`src/rtl/us_scan_scheduler.sv`:
```
// -----------------------------------------------------------------------------
// us_scan_scheduler
//
// Time-multiplexes the three ultrasonic ranging channels (0 = right, 1 = left,
// 2 = middle) so that only one channel is ranging at any time. Each channel
// gets a fixed slot of SLOT_CYCLES clocks. A slot opens with a TRIG_CYCLES-wide
// start pulse. The first rising edge of that channel's meas_end after the pulse
// captures the scaled distance. If the slot closes without a capture, the
// distance is forced to 255 and the channel's timeout flag is raised.
//
// Ports
//   clk          system clock
//   rst_n        asynchronous active-low reset
//   enable       1 = keep scanning; 0 = finish the current slot, then idle
//   sensor_mask  per-channel enable, bit0 = R, bit1 = L, bit2 = M
//   meas_end     end-of-measurement level per channel (clk-synchronous)
//   raw_r/l/m    raw echo counts from the measurement units
//   start        one-hot start pulse to the measurement units
//   dist_r/l/m   captured 8-bit distances
//   dist_vld     one-cycle strobe per channel when its distance updates
//   timeout      per channel: the last slot ended without a measurement
//   busy         a slot is in progress
//   cur_ch       channel owning the current slot, 3 when idle
// -----------------------------------------------------------------------------
module us_scan_scheduler #(
  parameter int SLOT_CYCLES = 3000500,
  parameter int TRIG_CYCLES = 500,
  parameter int RAW_W       = 20,
  parameter int DIST_SHIFT  = 11
) (
  input  logic             clk,
  input  logic             rst_n,
  input  logic             enable,
  input  logic [2:0]       sensor_mask,
  input  logic [2:0]       meas_end,
  input  logic [RAW_W-1:0] raw_r,
  input  logic [RAW_W-1:0] raw_l,
  input  logic [RAW_W-1:0] raw_m,
  output logic [2:0]       start,
  output logic [7:0]       dist_r,
  output logic [7:0]       dist_l,
  output logic [7:0]       dist_m,
  output logic [2:0]       dist_vld,
  output logic [2:0]       timeout,
  output logic             busy,
  output logic [1:0]       cur_ch
);

  localparam int               CNT_W     = (SLOT_CYCLES > 1) ? $clog2(SLOT_CYCLES) : 1;
  localparam logic [CNT_W-1:0] SLOT_LAST = CNT_W'(SLOT_CYCLES - 1);
  localparam logic [CNT_W-1:0] TRIG_LAST = CNT_W'(TRIG_CYCLES - 1);
  localparam logic [1:0]       CH_NONE   = 2'd3;

  typedef enum logic [1:0] {
    S_IDLE = 2'd0,
    S_TRIG = 2'd1,
    S_WAIT = 2'd2
  } state_t;

  state_t           state, state_next;
  logic [CNT_W-1:0] cnt, cnt_next;
  logic [1:0]       ch_next;
  logic [1:0]       last_ch, last_next;
  logic             captured, captured_next;
  logic [2:0]       meas_q;

  logic [2:0]       cur_onehot;
  logic [2:0]       rise;
  logic             accept;
  logic             slot_end;
  logic             miss;
  logic [RAW_W-1:0] raw_sel;
  logic [RAW_W-1:0] raw_shift;
  logic [7:0]       cap_dist;

  // Next enabled channel after 'from' in rotation 0 -> 1 -> 2 -> 0. Falls back
  // to 'from' itself, which gives the repeat behaviour for a single-bit mask.
  function automatic logic [1:0] next_set(input logic [1:0] from,
                                          input logic [2:0] mask);
    logic [1:0] c1;
    logic [1:0] c2;
    c1 = (from == 2'd2) ? 2'd0 : from + 2'd1;
    c2 = (c1 == 2'd2) ? 2'd0 : c1 + 2'd1;
    if (mask[c1])      return c1;
    else if (mask[c2]) return c2;
    else               return from;
  endfunction

  // ---------------------------------------------------------------------------
  // Decode and capture datapath
  // ---------------------------------------------------------------------------
  // NOTE: every signal assigned in an always_comb gets a default at the top of
  // the block; a path that leaves one unassigned would infer a latch.
  always_comb begin
    cur_onehot = 3'b000;
    raw_sel    = '0;
    case (cur_ch)
      2'd0:    begin cur_onehot = 3'b001; raw_sel = raw_r; end
      2'd1:    begin cur_onehot = 3'b010; raw_sel = raw_l; end
      2'd2:    begin cur_onehot = 3'b100; raw_sel = raw_m; end
      default: begin cur_onehot = 3'b000; raw_sel = '0;    end
    endcase

    rise      = meas_end & ~meas_q;
    raw_shift = raw_sel >> DIST_SHIFT;
    cap_dist  = (raw_shift > RAW_W'(255)) ? 8'hFF : raw_shift[7:0];

    // Only the slot owner's first edge after the start pulse counts.
    accept   = (state == S_WAIT) && !captured && |(rise & cur_onehot);
    slot_end = (state == S_WAIT) && (cnt == SLOT_LAST);
    // An edge landing on the very last slot cycle still counts as a capture.
    miss     = slot_end && !captured && !accept;
  end

  // ---------------------------------------------------------------------------
  // Next-state logic
  // ---------------------------------------------------------------------------
  always_comb begin
    state_next    = state;
    cnt_next      = cnt;
    ch_next       = cur_ch;
    last_next     = last_ch;
    captured_next = captured | accept;

    case (state)
      S_IDLE: begin
        cnt_next      = '0;
        captured_next = 1'b0;
        if (enable && (sensor_mask != 3'b000)) begin
          state_next = S_TRIG;
          ch_next    = next_set(last_ch, sensor_mask);
        end
      end

      S_TRIG: begin
        cnt_next = cnt + CNT_W'(1);
        if (cnt == TRIG_LAST) state_next = S_WAIT;
      end

      S_WAIT: begin
        cnt_next = cnt + CNT_W'(1);
        if (slot_end) begin
          // enable and mask are only looked at here and in IDLE, so a
          // mid-slot change never shortens the slot.
          last_next     = cur_ch;
          cnt_next      = '0;
          captured_next = 1'b0;
          if (enable && (sensor_mask != 3'b000)) begin
            state_next = S_TRIG;
            ch_next    = next_set(cur_ch, sensor_mask);
          end else begin
            state_next = S_IDLE;
            ch_next    = CH_NONE;
          end
        end
      end

      default: begin
        state_next    = S_IDLE;
        cnt_next      = '0;
        ch_next       = CH_NONE;
        captured_next = 1'b0;
      end
    endcase
  end

  // ---------------------------------------------------------------------------
  // State registers
  // ---------------------------------------------------------------------------
  // NOTE: clocked blocks use non-blocking assignments only, so every register
  // samples the pre-edge values of the others regardless of statement order.
  always_ff @(posedge clk or negedge rst_n) begin
    if (!rst_n) begin
      state    <= S_IDLE;
      cnt      <= '0;
      cur_ch   <= CH_NONE;
      // Resuming "after channel 2" selects the lowest set mask bit, which is
      // exactly the required behaviour for the first scan after reset.
      last_ch  <= 2'd2;
      captured <= 1'b0;
      meas_q   <= 3'b000;
    end else begin
      state    <= state_next;
      cnt      <= cnt_next;
      cur_ch   <= ch_next;
      last_ch  <= last_next;
      captured <= captured_next;
      meas_q   <= meas_end;
    end
  end

  // ---------------------------------------------------------------------------
  // Published distances, strobes and timeout flags
  // ---------------------------------------------------------------------------
  always_ff @(posedge clk or negedge rst_n) begin
    if (!rst_n) begin
      dist_r   <= 8'd0;
      dist_l   <= 8'd0;
      dist_m   <= 8'd0;
      dist_vld <= 3'b000;
      timeout  <= 3'b000;
    end else begin
      dist_vld <= 3'b000;
      if (accept || miss) begin
        dist_vld <= cur_onehot;
        if (cur_onehot[0]) dist_r <= accept ? cap_dist : 8'hFF;
        if (cur_onehot[1]) dist_l <= accept ? cap_dist : 8'hFF;
        if (cur_onehot[2]) dist_m <= accept ? cap_dist : 8'hFF;
        timeout <= accept ? (timeout & ~cur_onehot) : (timeout | cur_onehot);
      end
    end
  end

  // Derived directly from registered state so reset clears them at once.
  assign start = (state == S_TRIG) ? cur_onehot : 3'b000;
  assign busy  = (state != S_IDLE);

endmodule

```
`config.mk`:
```
export PLATFORM = asap7
export DESIGN_NAME = us_scan_scheduler
export DESIGN_NICKNAME = d
export VERILOG_FILES = /design/src/rtl/us_scan_scheduler.sv
export SDC_FILE = /design/constraint.sdc
export NUM_CORES = 1
export LEC_CHECK = 0
export ABC_AREA = 1
export BUFFER_PORTS_ARGS = -buffer_cell BUFx2_ASAP7_75t_R
export CAP_MARGIN = 20
export CORE_MARGIN = 1
export CORE_UTILIZATION = 60
export CORNER = TC
export DETAILED_ROUTE_END_ITERATION = 7
export GPL_ROUTABILITY_DRIVEN = 0
export HOLD_SLACK_MARGIN = 10.0
export PLACE_DENSITY = 0.87
export SLEW_MARGIN = 20
export SYNTH_ARGS = -nofsm -noshare
export SYNTH_HDL_FRONTEND = slang
export SYNTH_SLANG_ARGS = --single-unit
```
`constraint.sdc`:
```
# times in ps, capacitances in fF
create_clock -name clk -period 460 [get_ports clk]
set_clock_uncertainty 10 [all_clocks]
set_input_delay 92 -clock clk [delete_from_list [all_inputs] [get_ports clk]]
set_output_delay 92 -clock clk [all_outputs]
set_load 5 [all_outputs]
```
After elaboration in Yosys (flattened, before gate mapping)
Index checks and enable logic that the tools add are counted.
{"block": "totals", "out_inout_bits": 36, "mem_bits_rw": 0, "wordCells": 98, "register_bits": 62, "rom_bits": 0, "latch_bits": 0, "mem_count": 0, "in_bits": 69}
{"block": "op_classes", "mux": 36, "reduce_logical": 20, "magnitude_cmp": 5, "addsub": 5, "shift": 0, "n_eq_ne": 13, "bitwise_logic": 8, "n_mul": 0, "n_div": 0}
{"op": "case mux 20 bit (3 select lines)", "n": 1}
{"op": "case mux 22 bit (2 select lines)", "n": 1}
{"op": "2-to-1 mux 2 bit", "n": 14}
{"op": "adder 22 x 1 -> 22 bit (second input constant)", "n": 1}
{"op": "equality test 22 bit (second input constant)", "n": 1}
{"op": "equality test 22 x 9 -> 1 bit (second input constant)", "n": 1}
{"op": "2-to-1 mux 22 bit", "n": 1}
{"op": "2-to-1 mux 8 bit", "n": 2}
{"op": "less-than comparator 2 x 3 -> 1 bit (second input constant)", "n": 4}
{"op": "case mux 2 bit (3 select lines)", "n": 2}
{"op": "equality test 2 bit (second input constant)", "n": 5}
{"op": "AND 3 bit", "n": 3}
{"op": "greater-than comparator 9 x 8 -> 1 bit (second input constant)", "n": 1}
{"op": "2-to-1 mux 3 bit", "n": 3}
{"op": "case mux 3 bit (3 select lines)", "n": 1}
{"op": "adder 2 x 1 -> 2 bit (second input constant)", "n": 4}
{"op": "binary-select mux 1 bit (select 2 bit)", "n": 4}
{"op": "AND reduction 2 bit", "n": 4}
{"op": "logical AND 1 bit", "n": 6}
{"op": "2-to-1 mux 1 bit", "n": 6}
{"op": "inequality test 2 bit (second input constant)", "n": 3}
{"op": "inverter 3 bit", "n": 2}
{"op": "equality test 2 x 1 -> 1 bit (second input constant)", "n": 2}
{"op": "logical NOT 2 bit", "n": 2}
{"op": "other kinds (12)", "n": 13}

Depth between registers and ports, before layout
Gate-level depths: netlist of run 1.
{"block": "logic_depth", "depth_word": 11, "mapped_depth": 11, "mapped_depth_nobuf": 9}

Worst setup path after synthesis of run 1
Ideal clock, no wire load.
{"block": "synth_timing", "path_type": "flip-flop to output port", "startpoint": "register cur_ch[0]", "endpoint": "output start[0]", "setup_slack_ps": 110.3, "arrival_ps": 247.7, "n_path_buf": 3, "path_stages_with_launch": 7, "cell_sequence": "DFFASRHQNx1 -> BUFx6f -> NAND2x2 -> BUFx3 -> INVx1 -> BUFx2 -> AND2x2"}
{"block": "synth_via", "elab_chain_len": 3}
{"element": "from (decl)", "line_no": "46", "text": "output logic [1:0] cur_ch"}
{"element": "from (signal assigned)", "line_no": "185", "text": "cur_ch <= ch_next;"}
{"element": "equality test 2 bit (tied with other cells)", "line_no": "97", "text": "case (cur_ch)"}
{"element": "case mux 3 bit (3 select lines) *", "line_no": "97"}
{"element": "2-to-1 mux 3 bit *", "line_no": "215", "text": "assign start = (state == S_TRIG) ? cur_onehot : 3'b000;"}
{"element": "to (decl)", "line_no": "39", "text": "output logic [2:0] start,"}
Mark *: on every way between the ends. The rest lies on a longest branch, timed or not.

Final worst setup path of run 1
Same ends and word-level chain as after synthesis.

==> flow_summary.yaml, run 1 <==
status:
  status: "finished, final reports clean"
finish:
  n_fill_cell: 538
  insertedDiodeCount: 0
  drive_gt1_frac: 0.270
  regArea_um2: 23.5
  syn_to_final_growth_pct: 16.8
  final_common_cell: "BUFx2"
  nets: 664
  multi_input_area_um2: 34.1
  final_cell_mix: "BUFx2 (82), INVx1 (68), DFFASRHQNx1 (62), TIEHIx1 (62), NAND2x1 (45)"
clock_tree:
  cts_max_level: 3
  clk_latency_ps: 65
  hold_buffers: 0
  postCtsSetupBuffers: 0
  cts_root_buf: "BUFx2"
  cts_buffer_depth: 2
  numCtsBuffers: 9
  tritoncts: "done"
  cts_sinks: 62
  cts_resized: 0
  clkTransAtPathRegs_ps: 32
power:
  vdd_drop_max_mv: 1.30
  power.leakage_nw: 58.6
  powerDensity_mw_per_mm2: 3000
  fin_total_pwr_mw: 0.222
route:
  routed_via_density: 6.41
  drt-pass1-iter-count: 4
  wl_per_cell_um: 1.70
  wirelength_um: 1150
  drc: 0
  num_vias: 4317
  antenna_left: 0
  drtIter0Drc: 75
global_route:
  gr-total-overflow: 0
  grt.total_usage: 0.0980
  first_global_vias: 4129
  grt_max_degree: 36
  grt_pass1_wl_um: 1930
worst_hold_path:
  hp-class: "in2reg"
  min_from: "meas_end[2]"
synthesis:
  synthFlopType: "DFFASRHQNx1"
  ys_ff_latch: 62
  yosys_warnings: 1
  async_flop_share: 1.00
  synthDistinctLibCells: 29
  avgSynthCellArea_um2: 0.138
  synthesis.area_um2: 63.3
  seq_area_frac_synth: 0.371
  synthCells: 457
setup_path:
  crit_path_start_kind: "flop"
  critical_path_class: "reg2out"
  r2r_start: "cur_ch[1]"
  end_kind: "output port"
  critPathLaunch: "cur_ch[0]"
  crit_path_max_fanout: 19
  critPathRequiredTime_ps: 358
  arrival_ps: 314
floorplanning:
  fp.dieW_um: 12.3
  dieArea_um2: 151
  ios: 105
  die_h_um: 12.3
  rows: 37
  start_util: 0.621
  core-area_um2: 102
flow_run:
  drv_cap: 0
timing:
  setup_viol: 0
  worst_slew_pin_slew_ps: 162
  rsz0062_at_grt: "false"
  drv_slew: 0
  fmax_mhz: 2400
  max_slew_margin: 0.495
  period_share: 0.905
  period_minus_slack_ps: 416
  hold_viol_final: 0
  fin_setup_tns_ps: 0
place:
  hpwl_um: 899
  io_buffers: 71
-- path summary, 6_finish.rpt --
path | endpoint | slack [ps] | cells past startpoint
setup / recovery | start[0] | 44 | 6
hold / removal | meas_q[2] | 17 | 1
setup reg to reg | dist_l[1] | 83 | 6
hold reg to reg | timeout[2] | 46 | 1
max in group asynchronous | dist_r[4] | 288 | 2
min in group asynchronous | cnt[12] | 42 | 1
-- cells in the mapped netlist (all sizes together) (10+ instances only) --
| library cell | count | area share |
|---|---|---|
| AOI21 | 14 | 0.026 |
| AND2 | 17 | 0.024 |
| NOR2 | 46 | 0.068 |
| AOI211 | 11 | 0.030 |
| DFFASRHQN | 62 | 0.37 |
| AND3 | 35 | 0.048 |
| OAI21 | 37 | 0.068 |
| AO21 | 10 | 0.014 |
| INV | 74 | 0.053 |
| NAND3 | 39 | 0.099 |
| BUF | 20 | 0.035 |
| NAND2 | 74 | 0.13 |
-- report_power, final --
part / total, mW / switching, mW / internal [mW]
Sequential: 0.0930 / 0.000188 / 0.0928
Combinational: 0.0185 / 0.0122 / 0.00633
Clock: 0.110 / 0.0614 / 0.0487
Total: 0.222 / 0.0737 / 0.148
-- flip-flops by register name, indices dropped and copies added, names as in the netlist --
register and count:
state 2, captured 1, dist_r 8, dist_m 8, cur_ch 2, timeout 3, meas_q 3, dist_l 8
cnt 22, last_ch 2, dist_vld 3
-- critical path, cell delays in order, from the launching register on --
cell,delay [ps]
DFFASRHQNx1,76
BUFx3,44
NAND2x2,19
BUFx3,39
INVx1,17
AND2x2,23
BUFx2,27
-- cell families (layout without fill, tap and decap cells) --
logic type | count (synthesis) | in the layout | share of synthesized area
buf+inv | 94 | 176 | 0.0882
other cells | 1 | 62 | 0.000691
compound gates | 78 | 78 | 0.153
flops | 62 | 62 | 0.371
xor+xnor | 1 | 1 | 0.00253
simple gates | 221 | 221 | 0.384
-- layout make-up --
type | count | share of cell area
tap | 74 | 0.0292
tie | 62 | 0.0367
inverter | 74 | 0.0454
clock buffer | 12 | 0.0168
clock inverter | 4 | 0.00434
sequential | 62 | 0.318
multi-input combinational | 300 | 0.462
timing repair buffer | 86 | 0.0874
-- per-stage QoR --
stage / hold slack [ps] / util / worst slack (ps) / std cells / instance area, um^2
finish: 17.4 / 0.725 / 43.9 / 674 / 73.9
global route: 11.7 / 0.725 / 30.9 / 674 / 73.9
CTS: 12.1 / 0.723 / 43.6 / 672 / 73.7
detailed placement: 48.4 / 0.708 / 88.1 / 656 / 72.2
global placement: 48.1 / 0.708 / 92.0 / 656 / 72.2
floorplan: 46.0 / - / 110 / 518 / 65.9
-- per-layer routing --
metal  vias up  global-route usage  share of wire  wire, um
M7           -                   0              0         0
M6           0                   0              0         0
M5           0              0.0305          0.034        39
M4          49              0.0303           0.11       124
M3         278               0.195           0.50       572
M2        2313               0.226           0.36       409
M1        1677                   -              -         -
No activity file was read; power rests on OpenSTA's default activity.
==> run 2, diff against run 1 <==
- REMOVE_ABC_BUFFERS: default -> 1
==> flow_summary.yaml, run 2 (same netlist as run 1, synthesis figures left out) <==
route:
  drt-pass1-iter-count: 4
  wirelength_um: 1220
  antenna_left: 0
  routed_via_density: 6.56
  drc: 0
  m3_length_um: 619
  drtIter0Drc: 59
  wl_per_cell_um: 1.81
  wl_m2_um: 411
  num_vias: 4401
  wl_m4_um: 121
flow_run:
  drv_cap: 0
timing:
  setup_viol: 0
  period_minus_slack_ps: 424
  fin_hold_ws_ps: 17.8
  max_slew_margin: 0.313
  period_share: 0.923
  layout_setup_ws_ps: 35.5
  fmax_mhz: 2360
  hold_viol_final: 0
  rsz0062_at_grt: "false"
  drv_slew: 0
  worst_slew_pin_slew_ps: 220
floorplanning:
  rows: 37
  core-area_um2: 102
  start_util: 0.621
  die_h_um: 12.3
  fp.dieW_um: 12.3
  ios: 105
  dieArea_um2: 151
global_route:
  grt_use_m2: 0.231
  grt.total_usage: 0.103
  m3_usage: 0.207
  grt_pass1_wl_um: 1990
  busiest_layer: "M2"
  grt_max_degree: 47
  use_m4: 0.0226
  gr-total-overflow: 0
  first_global_vias: 4170
setup_path:
  critPathRequiredTime_ps: 494
  crit_path_max_fanout: 12
  critPathLaunch: "cur_ch[0]"
  r2r_start: "cur_ch[0]"
  cp_slowest_cell: "AOI211x1"
  arrival_ps: 459
  end_kind: "flop"
  crit_chain: "INVx4 > NAND2x2 > BUFx3 > INVx2 > AOI211x1 > NAND3x1 > NAND3x1 > NAND2x2"
  critical_path_class: "reg2reg"
  crit_path_start_kind: "flop"
  slowest_delay_ps: 89
place:
  post-place-ws_ps: 38.7
  dp_cells: 655
  io_buffers: 71
  hpwl_um: 947
finish:
  syn_to_final_growth_pct: 16.6
  top_register: "cnt"
  multi_input_area_um2: 34.1
  insertedDiodeCount: 0
  final_common_cell: "BUFx2"
  largest_register_ffs: 22
  regArea_um2: 23.5
  n_fill_cell: 502
  drive_gt1_frac: 0.266
  final_cell_mix: "BUFx2 (81), INVx1 (68), DFFASRHQNx1 (62), TIEHIx1 (62), NAND2x1 (45)"
  fin_cells: 671
  nets: 661
clock_tree:
  numCtsBuffers: 9
  postCtsSetupBuffers: 0
  cts_buffer_depth: 2
  clkTransAtPathRegs_ps: 31
  cts_resized: 0
  tritoncts: "done"
  cts_max_level: 3
  cts_root_buf: "BUFx2"
  cts_sinks: 62
  clk_latency_ps: 63
  hold_buffers: 0
status:
  status: "finished, final reports clean"
worst_hold_path:
  min_from: "meas_end[1]"
  hp-class: "in2reg"
power:
  power.leakage_nw: 58.5
  powerDensity_mw_per_mm2: 3030
  vdd_drop_max_mv: 1.91
[run 2: critical path: cells and delay by family, from the launching register on]
family                 cells  cell delay (ps)
AO/OA/AOI/OAI              1               89
flip-flops                 1               76
buffers and inverters      3               97
AND/OR/NAND/NOR            4              129
[run 2: area by class of cell]
type                    instances  area share
multi-input cells             300       0.463
flip-flops and latches         62       0.319
repair buffers                 83      0.0852
inverters                      74      0.0455
tie cells                      62      0.0368
well taps                      74      0.0293
clock buffers                  14      0.0198
clock inverters                 2     0.00198
[run 2: final timing paths]
kind	slack [ps]	end	cells after the start
setup / recovery	36	dist_m[7]	8
hold / removal	18	meas_q[1]	1
setup reg to reg	36	dist_m[7]	8
hold reg to reg	46	timeout[1]	1
max in group asynchronous	276	cnt[10]	2
min in group asynchronous	50	dist_vld[1]	1
[run 2: routing by layer]
layer  vias to the layer above  part of all wire
M7                           -                 0
M6                           0                 0
M5                           0             0.053
M4                          62              0.10
M3                         302              0.51
M2                        2366              0.34
M1                        1671                 -
[run 2: through the flow]
step	power [mW]	area, um^2	TNS, ps	utilization
after floorplan	0.105	63.7	-1914	-
after global placement	0.114	72.2	0	0.708
after detailed placement	0.115	72.2	0	0.708
after CTS	0.224	73.8	0	0.723
after global routing	0.230	73.8	0	0.723
final	0.224	73.8	0	0.723
[run 2: power breakdown]
part           switching, mW  internal, mW  leakage [nW]
clock                 0.0579        0.0541          1.86
combinational         0.0123       0.00612          47.3
sequential          0.000194        0.0929          9.29
==> run 3, diff against run 2 <==
- SETUP_SLACK_MARGIN: default -> 50.0
==> flow_summary.yaml, run 3 (same netlist as run 1, synthesis figures left out) <==
place:
  io_buffers: 71
  placed_cell_area_um2: 72.2
  dp_cells: 655
  post-place-ws_ps: 38.7
  hpwl_um: 947
worst_hold_path:
  min_from: "meas_end[0]"
  hp-class: "in2reg"
  whs_path_depth: 1
  holdPathEnd: "meas_q[0]"
timing:
  layout_setup_ws_ps: 66.4
  period_minus_slack_ps: 394
  fmax_mhz: 2540
  hold_viol_final: 0
  rsz0062_at_grt: "false"
  setup_viol: 0
  max_slew_margin: 0.308
  fin_setup_tns_ps: 0
  worst_slew_pin_slew_ps: 221
  drv_slew: 0
  period_share: 0.856
setup_path:
  critical_path_class: "reg2reg"
  critPathRequiredTime_ps: 494
  crit_path_max_fanout: 14
  r2r_slack_ps: 66
  cp_num_buf_inv: 2
  arrival_ps: 427
  crit_chain: "INVx2 > NOR2x2 > NAND2x1 > NOR3x1 > NAND2x2 > OAI21x1 > BUFx6f > NAND3x1 > NAND2x2"
  slowest_delay_ps: 86
  crit_top_cell: "NAND2x2"
  timing.rr.end: "dist_l[6]"
  reg2reg_depth: 9
  cp.depth: 9
  path_delay_family: "simple AND/OR/NAND/NOR gates"
  cp_slowest_cell: "DFFASRHQNx1"
  r2r_start: "state[0]"
  end_kind: "flop"
  crit_path_start_kind: "flop"
floorplanning:
  rows: 37
  core-area_um2: 102
  start_util: 0.621
  dieArea_um2: 151
  ios: 105
  die_h_um: 12.3
  fp.dieW_um: 12.3
clock_tree:
  clk_latency_ps: 63
  clkTransAtPathRegs_ps: 31
  cts_sinks: 62
  cts_buffer_depth: 2
  tritoncts: "done"
  numCtsBuffers: 9
  cts_max_level: 3
  cts_root_buf: "BUFx2"
finish:
  n_fill_cell: 499
  nets: 664
  fin_area_um2: 74.1
  final_common_cell: "BUFx2"
  multi_input_area_um2: 34.1
  largest_register_ffs: 22
  fin_cells: 674
  insertedDiodeCount: 0
  top_register: "cnt"
  final_cell_mix: "BUFx2 (81), INVx1 (67), DFFASRHQNx1 (62), TIEHIx1 (62), NAND2x1 (45)"
  drive_gt1_frac: 0.272
  regArea_um2: 23.5
  syn_to_final_growth_pct: 17.1
power:
  share_comb_of_total_power: 0.085
  power_switching_mw: 0.0703
  p_sw_frac: 0.314
  p_int_mw: 0.154
  powerDensity_mw_per_mm2: 3020
  pwr-share-seq: 0.416
  vdd_drop_max_mv: 1.91
  fin_total_pwr_mw: 0.224
  clock_power_share: 0.499
  power.leakage_nw: 59.0
status:
  status: "finished, final reports clean"
global_route:
  gr-total-overflow: 0
  busiest_layer: "M2"
  grt.total_usage: 0.103
  first_global_vias: 4193
  m3_usage: 0.209
  use_m4: 0.0229
  grt_use_m2: 0.230
  grt_max_degree: 47
  grt_pass1_wl_um: 1990
route:
  drt-pass1-iter-count: 4
  wl_per_cell_um: 1.80
  routed_via_density: 6.53
  drtIter0Drc: 57
  num_vias: 4404
  drc: 0
  wirelength_um: 1210
  antenna_left: 0
flow_run:
  drv_cap: 0
## run 3: cell types whose count changed in the layout (fill, tap and decap cells not counted)
cell / change
BUFx6f: +1
INVx1: -1
INVx2: +1
BUFx3: +2
## run 3: worst max path at each step
stage               startpoint          to
floorplan            cur_ch[0]   dist_l[0]
global placement     cur_ch[0]   dist_r[3]
detailed placement   cur_ch[0]   dist_m[7]
CTS                  cur_ch[1]   cur_ch[1]
global route            cnt[1]  timeout[1]
finish                state[0]   dist_l[6]
## run 3: power by group through the flow
stage               logic (mW)  registers, mW  clock network, mW
CTS                     0.0188         0.0932              0.112
finish                  0.0190         0.0931              0.112
floorplan              0.00846         0.0965                  0
detailed placement      0.0182         0.0965                  0
global placement        0.0179         0.0965                  0
global route            0.0203         0.0931              0.117
## run 3: worst reg2reg max path, stage by stage (launching register included)
cell	delay, ps
DFFASRHQNx1	86
INVx2	22
NOR2x2	24
NAND2x1	16
NOR3x1	20
NAND2x2	18
OAI21x1	85
BUFx6f	58
NAND3x1	24
NAND2x2	13
## run 3: repair_timing
item	4_1_cts	5_1_grt
pin swaps	1	0
hold buffers	0	0
setup endpoints to repair	22	1
cloned	0	0
setup buffers	3	0
resized for setup	0	1
## run 3: layout make-up
class	count	share of cell area
timing repair buffer	86	0.0891
tie	62	0.0366
tap	74	0.0291
multi-input combinational	300	0.461
inverter	74	0.0455
sequential	62	0.317
clock buffer	14	0.0197
clock inverter	2	0.00197
## run 3: per-stage QoR
step	util	hold slack [ps]
4_1_cts	0.727	16.1
3_3_place_gp	0.708	47.7
3_5_place_dp	0.708	48.6
6_report	0.727	18.2
2_1_floorplan	-	46.0
5_1_grt	0.727	10.1
## run 3: per-layer routing
metal,up-vias,share of wire,wire length [um]
M5,0,0.049,60
M7,-,0,0
M4,60,0.10,125
M2,2355,0.34,412
M1,1677,-,-
M6,0,0,0
M3,312,0.51,616
